## src/rtl/dot_product_sequencer_if.sv

```systemverilog
// ---------------------------------------------------------------------------
// dot_product_sequencer_if : input, weight, dot-unit and result buses (rev 1.0)
// ---------------------------------------------------------------------------
`default_nettype none

interface dot_product_sequencer_if #(
  parameter int W = 16
);
  logic                in_valid;
  logic                in_ready;
  logic signed [W-1:0] in_data [0:7];

  logic [2:0]          w_addr;
  logic signed [W-1:0] w_data [0:7];

  logic                dp_rst;
  logic signed [W-1:0] dp_a [0:7];
  logic signed [W-1:0] dp_b [0:7];
  logic signed [W-1:0] dp_out;
  logic                dp_valid;

  logic                out_valid;
  logic                out_ready;
  logic signed [W-1:0] out_data;
  logic [2:0]          out_idx;
  logic                out_last;

  modport master (
    input  in_valid, in_data, w_data, dp_out, dp_valid, out_ready,
    output in_ready, w_addr, dp_rst, dp_a, dp_b, out_valid, out_data, out_idx, out_last
  );

  modport slave (
    output in_valid, in_data, w_data, dp_out, dp_valid, out_ready,
    input  in_ready, w_addr, dp_rst, dp_a, dp_b, out_valid, out_data, out_idx, out_last
  );
endinterface

`default_nettype wire

```

## src/rtl/dot_product_sequencer.sv

```systemverilog
// ---------------------------------------------------------------------------
// dot_product_sequencer : runs one input vector against K weight rows (rev 1.0)
// ---------------------------------------------------------------------------
`default_nettype none

module dot_product_sequencer #(
  parameter int W       = 16,
  parameter int K       = 4,
  parameter int TIMEOUT = 15
) (
  input  logic                    clk,
  input  logic                    rst,
  dot_product_sequencer_if.master bus,
  output logic                    busy,
  output logic                    err
);

  localparam int              WD_W     = (TIMEOUT < 2) ? 1 : $clog2(TIMEOUT);
  localparam logic [WD_W-1:0] WD_LIMIT = WD_W'(TIMEOUT - 1);
  localparam logic [2:0]      LAST_ROW = 3'(K - 1);

  typedef enum logic [2:0] {
    S_IDLE  = 3'd0,
    S_FETCH = 3'd1,
    S_LOAD  = 3'd2,
    S_RUN   = 3'd3,
    S_EMIT  = 3'd4
  } state_t;

  state_t              state_q, state_d;
  logic [2:0]          row_q, row_d;
  logic [2:0]          w_addr_q, w_addr_d;
  logic signed [W-1:0] x_q [0:7];
  logic signed [W-1:0] x_d [0:7];
  logic signed [W-1:0] w_q [0:7];
  logic signed [W-1:0] w_d [0:7];
  logic [WD_W-1:0]     wd_q, wd_d;
  logic                dp_rst_q, dp_rst_d;
  logic signed [W-1:0] out_data_q, out_data_d;
  logic [2:0]          out_idx_q, out_idx_d;
  logic                out_last_q, out_last_d;
  logic                err_q, err_d;

  always_ff @(posedge clk or posedge rst) begin
    if (rst) begin
      state_q    <= S_IDLE;
      row_q      <= '0;
      w_addr_q   <= '0;
      x_q        <= '{default: '0};
      w_q        <= '{default: '0};
      wd_q       <= '0;
      dp_rst_q   <= 1'b1;
      out_data_q <= '0;
      out_idx_q  <= '0;
      out_last_q <= 1'b0;
      err_q      <= 1'b0;
    end else begin
      state_q    <= state_d;
      row_q      <= row_d;
      w_addr_q   <= w_addr_d;
      x_q        <= x_d;
      w_q        <= w_d;
      wd_q       <= wd_d;
      dp_rst_q   <= dp_rst_d;
      out_data_q <= out_data_d;
      out_idx_q  <= out_idx_d;
      out_last_q <= out_last_d;
      err_q      <= err_d;
    end
  end

  // dp_rst is registered, so it is high exactly during LOAD and RUN never
  // sees the dot unit's previous-row valid.
  always_comb begin
    state_d    = state_q;
    row_d      = row_q;
    w_addr_d   = w_addr_q;
    x_d        = x_q;
    w_d        = w_q;
    wd_d       = wd_q;
    dp_rst_d   = 1'b0;
    out_data_d = out_data_q;
    out_idx_d  = out_idx_q;
    out_last_d = out_last_q;
    err_d      = err_q;

    case (state_q)
      S_IDLE: begin
        if (bus.in_valid) begin
          x_d      = bus.in_data;
          row_d    = 3'd0;
          w_addr_d = 3'd0;
          err_d    = 1'b0;
          state_d  = S_FETCH;
        end
      end
      S_FETCH: begin
        w_d      = bus.w_data;
        dp_rst_d = 1'b1;
        state_d  = S_LOAD;
      end
      S_LOAD: begin
        wd_d    = '0;
        state_d = S_RUN;
      end
      S_RUN: begin
        if (bus.dp_valid) begin
          out_data_d = bus.dp_out;
          out_idx_d  = row_q;
          out_last_d = (row_q == LAST_ROW);
          state_d    = S_EMIT;
        end else if (wd_q == WD_LIMIT) begin
          err_d   = 1'b1;
          state_d = S_IDLE;
        end else begin
          wd_d = wd_q + 1'b1;
        end
      end
      S_EMIT: begin
        if (bus.out_ready) begin
          if (row_q == LAST_ROW) begin
            state_d = S_IDLE;
          end else begin
            row_d    = row_q + 3'd1;
            w_addr_d = row_q + 3'd1;
            state_d  = S_FETCH;
          end
        end
      end
      default: state_d = S_IDLE;
    endcase
  end

  assign bus.in_ready  = (state_q == S_IDLE);
  assign bus.w_addr    = w_addr_q;
  assign bus.dp_rst    = dp_rst_q;
  assign bus.dp_a      = x_q;
  assign bus.dp_b      = w_q;
  assign bus.out_valid = (state_q == S_EMIT);
  assign bus.out_data  = out_data_q;
  assign bus.out_idx   = out_idx_q;
  assign bus.out_last  = out_last_q;
  assign busy          = (state_q != S_IDLE);
  assign err           = err_q;

endmodule

`default_nettype wire

```

## src/flat_wrapper.sv

```systemverilog
// flat-port wrapper written by rule: the top's interface ports become plain ports
module dot_product_sequencer_flat 
#(
  parameter int W       = 16,
  parameter int K       = 4,
  parameter int TIMEOUT = 15
)
  (clk, rst, busy, err, bus_in_valid, bus_in_data, bus_w_data, bus_dp_out, bus_dp_valid, bus_out_ready, bus_in_ready, bus_w_addr, bus_dp_rst, bus_dp_a, bus_dp_b, bus_out_valid, bus_out_data, bus_out_idx, bus_out_last);
  dot_product_sequencer_if #(.W(W)) bus_i ();
  input  logic clk;
  input  logic rst;
  output logic busy;
  output logic err;
  input wire logic [$bits(bus_i.in_valid)-1:0] bus_in_valid;
  input wire logic [$bits(bus_i.in_data)-1:0] bus_in_data;
  input wire logic [$bits(bus_i.w_data)-1:0] bus_w_data;
  input wire logic [$bits(bus_i.dp_out)-1:0] bus_dp_out;
  input wire logic [$bits(bus_i.dp_valid)-1:0] bus_dp_valid;
  input wire logic [$bits(bus_i.out_ready)-1:0] bus_out_ready;
  output wire logic [$bits(bus_i.in_ready)-1:0] bus_in_ready;
  output wire logic [$bits(bus_i.w_addr)-1:0] bus_w_addr;
  output wire logic [$bits(bus_i.dp_rst)-1:0] bus_dp_rst;
  output wire logic [$bits(bus_i.dp_a)-1:0] bus_dp_a;
  output wire logic [$bits(bus_i.dp_b)-1:0] bus_dp_b;
  output wire logic [$bits(bus_i.out_valid)-1:0] bus_out_valid;
  output wire logic [$bits(bus_i.out_data)-1:0] bus_out_data;
  output wire logic [$bits(bus_i.out_idx)-1:0] bus_out_idx;
  output wire logic [$bits(bus_i.out_last)-1:0] bus_out_last;
  assign bus_i.in_valid = bus_in_valid;
  assign bus_i.in_data = {>>{bus_in_data}};
  assign bus_i.w_data = {>>{bus_w_data}};
  assign bus_i.dp_out = bus_dp_out;
  assign bus_i.dp_valid = bus_dp_valid;
  assign bus_i.out_ready = bus_out_ready;
  assign bus_in_ready = bus_i.in_ready;
  assign bus_w_addr = bus_i.w_addr;
  assign bus_dp_rst = bus_i.dp_rst;
  assign bus_dp_a = {>>{bus_i.dp_a}};
  assign bus_dp_b = {>>{bus_i.dp_b}};
  assign bus_out_valid = bus_i.out_valid;
  assign bus_out_data = bus_i.out_data;
  assign bus_out_idx = bus_i.out_idx;
  assign bus_out_last = bus_i.out_last;
  dot_product_sequencer #(.W(W), .K(K), .TIMEOUT(TIMEOUT)) u_core (.clk(clk), .rst(rst), .bus(bus_i), .busy(busy), .err(err));
endmodule
```

## config.mk

```make
export PLATFORM = ihp-sg13g2
export DESIGN_NAME = dot_product_sequencer_flat
export DESIGN_NICKNAME = d
export VERILOG_FILES = /design/src/rtl/dot_product_sequencer_if.sv /design/src/rtl/dot_product_sequencer.sv /design/src/flat_wrapper.sv
export SDC_FILE = /design/constraint.sdc
export NUM_CORES = 1
export LEC_CHECK = 0
export ABC_AREA = 1
export BUFFER_PORTS_ARGS = -buffer_cell sg13g2_buf_4
export CELL_PAD_IN_SITES_DETAIL_PLACEMENT = 1
export CELL_PAD_IN_SITES_GLOBAL_PLACEMENT = 1
export CORE_MARGIN = 24
export CORE_UTILIZATION = 36
export CTS_BUF_LIST = sg13g2_buf_8
export DETAILED_ROUTE_END_ITERATION = 7
export MAX_ROUTING_LAYER = Metal4
export PLACE_DENSITY = 0.9
export SKIP_CTS_REPAIR_TIMING = 1
export SLEW_MARGIN = 25
export SYNTH_ARGS = -nofsm -noshare
export SYNTH_HDL_FRONTEND = slang
export SYNTH_SLANG_ARGS = --single-unit
```

## constraint.sdc

```tcl
create_clock -name clk -period 5.7 [get_ports clk]
set_input_delay 0.855 -clock clk [delete_from_list [all_inputs] [get_ports clk]]
set_output_delay 0.855 -clock clk [all_outputs]
set_load 0.02 [all_outputs]
```

==> key figures, run 1 <==
Floorplan
  • Die ar.: 82100 um2
  • IO Pins: about 560
  • FP Rows: 62
  • Initial Util: 36.7%
  • Core ar.: 55800 um2
  • Die Span Y: 286 um
  • Chip Width: 286 um
  • N_taps: 0

Setup path
  • R2r endpoint: u_core.bus.dp_a[31]
  • R2R depth: 9
  • CP endpoint kind: flip-flop
  • Crit Path Max Fanout: 8
  • Worst path required time: 5850 ps
  • Reg2reg setup slack: 3460 ps
  • Reg-to-reg startpoint: u_core.state_q[1]
  • Crit path arrival time: 2600 ps
  • Startpoint Class: input port
  • WS Path Type: in -> reg

Drt
  • Vias per cell: 5.73
  • Routed wl Metal4: approximately 860 um
  • Routed via count: 7760
  • Routed Antenna Nets: 0
  • Metal3 wire length: 29.7 mm
  • Iter 0 DRT Violations: 315
  • Routed len/inst: about 45 um
  • DRT Pass-1 Iters: 4
  • WL final: 60.9 mm
  • Wl on Metal2: 30.4 mm
  • # DRC: 0

STA
  • Max-slew headroom: 89.6%
  • Setup TNS: 0 ps
  • Tmin final: 2450 ps
  • Tightest Pin Transition: 261 ps
  • Final setup margin: 3250 ps
  • Final setup violation count: 0
  • Clock Skews: 10.1 ps
  • Fin crit share: 42.9%
  • Hold Violations, Final: 0
  • Achievable Freq: 0.409 GHz
  • Max-slew violation count: 0
  • Max-fanout violation count: 0
  • RSZ-0062 raised after global routing: false

Cells and area
  • Layout area overhead: 45.2%
  • Fillers: 3249
  • Layout cell share with drive strength beyond 1: 45.5%
  • Register area: approximately 14000 um2
  • Most frequent cells in the layout: 560 x buf_4, 288 x dfrbpq_1, 272 x mux2_1
  • Final #Nets: roughly 1600
  • ANT cells: 0
  • Area of the multi-input gates: approximately 5600 um2
  • Commonest non-fill, non-tap cell in the layout: buf_4
  • Cell Count, Final, Fillers Out: 1355

Synth
  • Largest cells by area after synthesis: dfrbpq_1 69%, mux2_1 24%, buf_8 2.9%
  • Sequential-to-total area share from yosys stat: 68.9%
  • Post-synthesis average cell area: 29.7 um2
  • Area fraction of the dominant cell type after synthesis: 68.9%
  • #FFs+latches synth: between 200 and 300
  • Synth Instances: 690
  • Syn. warnings: 1
  • Syn nets: 967
  • Unique masters post-synth: 19
  • Netlist Area Pre-Place: roughly 20000 um2
  • Cell taking the most area after synthesis: dfrbpq_1

GRT
  • Largest net degree at the start of global routing: 9
  • GRT overflow: 0
  • First-pass GRT wire length: approximately 83 mm
  • Vias in the first global route: 9015
  • Initial antenna violation count: 0
  • Overall Global Routing Usage: about an eighth

Placed design
  • Detailed placer's ending HPWL: a little over 50 mm
  • Port Buf Inserts: 560
  • Dpl cells: 1306
  • Routability-driven placement congestion ratio: 0.822
  • Pre-CTS setup slack: about 2900 ps

Hold path
  • Min-delay worst type: reg -> reg
  • Min-delay src: u_core.err
  • Hold depth: 2
  • Hold worst-path end: u_core.err

Clock tree
  • CTS buffer count: 45
  • CTS tree: built
  • Clock root buffer master: buf_8
  • Clock buffer depth: 3
  • Clock input transition at the sequential cells of the worst setup and hold paths: 30 ps
  • Skew-Pair Late Insertion Delay: approximately 280 ps
  • Htree depth: 3
  • CTS Sinks: 288

Power and ir drop
  • Lkg Pwr: between 1500 and 2000 nW
  • PD cells: ~300 nW/um2
  • Total power: 8.93 mW
  • Worst VDD drop: 0.00288 V

Status
  • Status: complete, no violations

Run
  • Max Cap Violations: 0
-- worst max-delay path, stage by stage --
cell	delay [ps]
buf_4	70
inv_1	50
nor2_2	200
buf_1	240
buf_1	260
buf_1	210
buf_1	240
buf_1	250
mux2_1	210
-- per-stage QoR --
step	hold slack [ps]	area (um2)	utilization, %
finish	304	29700	53.3
global placement	284	28600	51.2
CTS	307	29700	53.3
global route	327	29700	53.3
floorplan	282	20500	-
detailed placement	295	28600	51.2
-- flip-flops by register name, summed over array words and instances, names as in the netlist --
signal and cells:
u_core.bus.dp_b 128, u_core.bus.out_idx 3, u_core.err 1, u_core.bus.out_data 16
u_core.wd_q 4, u_core.bus.dp_a 128, u_core.bus.dp_rst 1, u_core.bus.w_addr 3
u_core.bus.out_last 1, u_core.state_q 3
-- cells in the mapped netlist, drive strengths merged --
| cell | instances |
|---|---|
| nand3 | 11 |
| buf | 32 |
| o21ai | 5 |
| nand2 | 44 |
| xor2 | 1 |
| nor2 | 13 |
| mux2 | 272 |
| nor2b | 1 |
| a21oi | 4 |
| inv | 16 |
| nand2b | 1 |
| dfrbpq | 288 |
| nor3 | 1 |
| nand3b | 1 |
-- layer usage --
metal / up-vias / global-route usage, % / share of wire, %
Metal5: - / - / 0
Metal2: 3730 / 21.2 / 50
Metal1: 3961 / - / -
Metal3: 69 / 16.3 / 49
Metal4: 0 / 0.178 / 1.4
-- where the power goes --
group,internal [mW],switching (mW)
logic,1.80,1.47
clock network,0.634,0.504
registers,4.11,0.411
-- layout make-up --
type / instances / share of cell area, %
Timing Repair Buffer: 648 / 29.5
Clock buffer: 49 / 3.89
Inverter: 16 / 0.299
Sequential cell: 288 / 47.5
Multi-Input combinational cell: 354 / 18.9
-- worst max-delay path by stage --
stage	from	slack [ps]	to
2_1_floorplan	rst	2180	u_core.bus.dp_a[0]
5_1_grt	bus_in_valid	3140	u_core.bus.dp_a[0]
4_1_cts	bus_in_valid	3230	u_core.bus.dp_a[0]
6_report	bus_in_valid	3250	u_core.bus.dp_a[31]
3_3_place_gp	bus_in_valid	3040	u_core.bus.dp_a[0]
3_5_place_dp	bus_in_valid	2930	u_core.bus.dp_a[31]
-- logic make-up (layout without fill, tap and decap cells) --
family | after synthesis | in the layout | synth area share [%]
DFF | 288 | 288 | 68.9
muxes | 272 | 272 | 24.1
and+or+nand+nor | 72 | 72 | 2.83
buffers and inverters | 48 | 713 | 3.69
AOI/OAI and AO/OA | 9 | 9 | 0.399
xor gates and xnor gates | 1 | 1 | 0.0709
Note: power is estimated with default switching activity, not from simulation.
==> run 2: changes to the inputs <==
- ABC_AREA: 1 -> 0
- clock period: 5.7 -> 2 ns (I/O delays scaled with it)
==> run 2 against run 1 <==
Routed wire length increased by 0.30%. Largest power group unchanged. Hold slack worse by 96 ps. Clock skew is 1.9 ps lower. Sequential share of layout area is 0.29 points lower. Highest routed layer unchanged. Combinational power grew to 2.8 times the previous value. Sequential power increased to 2.9 times the previous value. Via count grew 0.45%. Count of clock-buffer cells in the layout stayed put. Global-route usage increased by 0.29 points. Die area down 0.58%. Synthesized area is 0.69% lower.
==> key figures, run 2 <==
Status
  • Status: complete, no violations

Cells and area
  • Layout cell share with drive strength beyond 1: 47.3%
  • Area of the multi-input gates: 5530 um2
  • Post-route cell area: 29900 um2
  • Register area: 14100 um2
  • Fillers: 3178
  • Final #Nets: 1623
  • Layout area overhead: 47.1%
  • ANT cells: 0
  • Commonest non-fill, non-tap cell in the layout: buf_4
  • Most frequent cells in the layout: 560 x buf_4, 288 x dfrbpq_1, 277 x mux2_1

Power and ir drop
  • Worst VDD drop: 0.0133 V
  • Lkg Pwr: 1800 nW
  • Total power: 25.2 mW
  • PD cells: ~840 nW/um2

Floorplan
  • Initial Util: 36.5%
  • Die Span Y: 286 um
  • IO Pins: about 560
  • Chip Width: 286 um
  • N_taps: 0
  • Core ar.: between 50000 and 60000 um2
  • FP Rows: 62
  • Die ar.: 81600 um2

Clock tree
  • CTS tree: built
  • CTS Sinks: approximately 290
  • Clock input transition at the sequential cells of the worst setup and hold paths: 40 ps
  • Clock buffer depth: 3
  • CTS buffer count: 46
  • Htree depth: 3
  • Skew-Pair Late Insertion Delay: 280 ps
  • Clock root buffer master: buf_8

Synth
  • Syn. warnings: 1
  • Sequential-to-total area share from yosys stat: 69.4%
  • Unique masters post-synth: 25
  • Cell taking the most area after synthesis: dfrbpq_1
  • Area fraction of the dominant cell type after synthesis: a little over two thirds
  • Synth Instances: 662
  • Top-count cell post-synth: dfrbpq_1
  • Top post-synthesis cells by count: 288 x dfrbpq_1, 277 x mux2_1, 15 x buf_4
  • Syn nets: 939
  • #FFs+latches synth: 288
  • Post-synthesis average cell area: 30.7 um2
  • Largest cells by area after synthesis: dfrbpq_1 69%, mux2_1 25%, buf_8 1.6%
  • Ys flop type: dfrbpq_1
  • Netlist Area Pre-Place: 20300 um2

Placed design
  • Detailed placer's ending HPWL: 52.3 mm
  • Port Buf Inserts: 560
  • Routability-driven placement congestion ratio: 0.802
  • DP Area: 28700 um2
  • Pre-CTS setup slack: 434 ps

Drt
  • Routed via count: 7795
  • Vias per cell: 5.77
  • Iter 0 DRT Violations: 275
  • # DRC: 0
  • DRT Pass-1 Iters: 6
  • Routed Antenna Nets: 0
  • Routed len/inst: 45.2 um
  • WL final: 61.1 mm

Setup path
  • R2r endpoint: u_core.bus.dp_a[119]
  • Reg2reg setup slack: 430 ps
  • Reg-to-reg startpoint: u_core.state_q[2]
  • CP endpoint kind: flip-flop
  • WS Path Type: reg -> reg
  • R2R depth: 7
  • Worst path required time: 2150 ps
  • Startpoint Class: flip-flop
  • Crit Path Max Fanout: 8
  • Crit path arrival time: approximately 1700 ps

STA
  • Fin crit share: about four fifths
  • Tmin final: 1570 ps
  • Tightest Pin Transition: 333 ps
  • Max-slew headroom: 86.7%
  • Max-fanout violation count: 0
  • Max-slew violation count: 0
  • Setup TNS: 0 ps
  • RSZ-0062 raised after global routing: false
  • Final setup violation count: 0
  • Achievable Freq: ~0.64 GHz
  • Hold Violations, Final: 0
  • Final setup margin: 429 ps
  • Clock Skews: 8.22 ps

Hold path
  • Min-delay worst type: in -> reg
  • Hold worst-path end: u_core.bus.dp_a[41]
  • Min-delay src: bus_in_data[41]
  • Hold depth: 2

GRT
  • GRT overflow: 0
  • Initial antenna violation count: 0
  • Largest net degree at the start of global routing: 9
  • Vias in the first global route: 8932
  • First-pass GRT wire length: 84.3 mm
  • Overall Global Routing Usage: 13.1%

Run
  • Max Cap Violations: 0
## run 2: cell type report
type	count	area share, %
repair buffers	670	30.2
multi-input cells	328	18.5
clock inverters	3	0.0789
inverters	12	0.243
clock buffers	49	3.86
flip-flops and latches	288	47.2
## run 2: through the flow
| stage | utilization [%] | hold slack [ps] | cells |
|---|---|---|---|
| detailed placement | 51.6 | 312 | 1298 |
| finish | 53.7 | 208 | 1350 |
| floorplan | - | 297 | 662 |
| CTS | 53.7 | 182 | 1350 |
| global placement | 51.6 | 303 | 1297 |
| global route | 53.7 | 168 | 1350 |
## run 2: logic make-up (layout without fill, tap and decap cells)
group / Yosys count / after routing / synth area share [%]
flops: 288 / 288 / 69.4
mux: 277 / 277 / 24.7
buf+inv: 46 / 734 / 3.43
simple gates: 30 / 30 / 1.45
compound gates: 21 / 21 / 1.01
## run 2: how the worst max path moves through the flow
stage	endpoint	startpoint	cells past startpoint
3_5_place_dp	u_core.bus.dp_a[119]	u_core.state_q[2]	7
5_1_grt	u_core.bus.dp_a[18]	u_core.state_q[2]	7
4_1_cts	u_core.bus.dp_a[18]	u_core.state_q[2]	7
2_1_floorplan	u_core.bus.dp_a[0]	rst	1
6_report	u_core.bus.dp_a[119]	u_core.state_q[2]	7
3_3_place_gp	u_core.bus.dp_a[47]	u_core.state_q[2]	7
## run 2: critical path, cell delays in order, from the launching register on
cell and delay (ps):
dfrbpq_1 240, buf_1 170, inv_1 70, nand3_1 60, buf_2 180, buf_1 230, buf_1 260, mux2_1 230
## run 2: metal layers
metal | track usage [%] | part of all wire, % | routed length, um | up-vias
Metal1 | - | - | - | 3957
Metal2 | 23.4 | 54 | 33200 | 3778
Metal3 | 15.3 | 45 | 27300 | 60
Metal4 | 0.148 | 0.90 | 548 | 0
Metal5 | - | 0 | 0 | -
## run 2: report_power, final
| group | switching, mW | internal [mW] |
|---|---|---|
| Sequential | 1.17 | 11.7 |
| Combinational | 4.03 | 5.06 |
| Clock | 1.45 | 1.81 |
| Total | 6.65 | 18.6 |
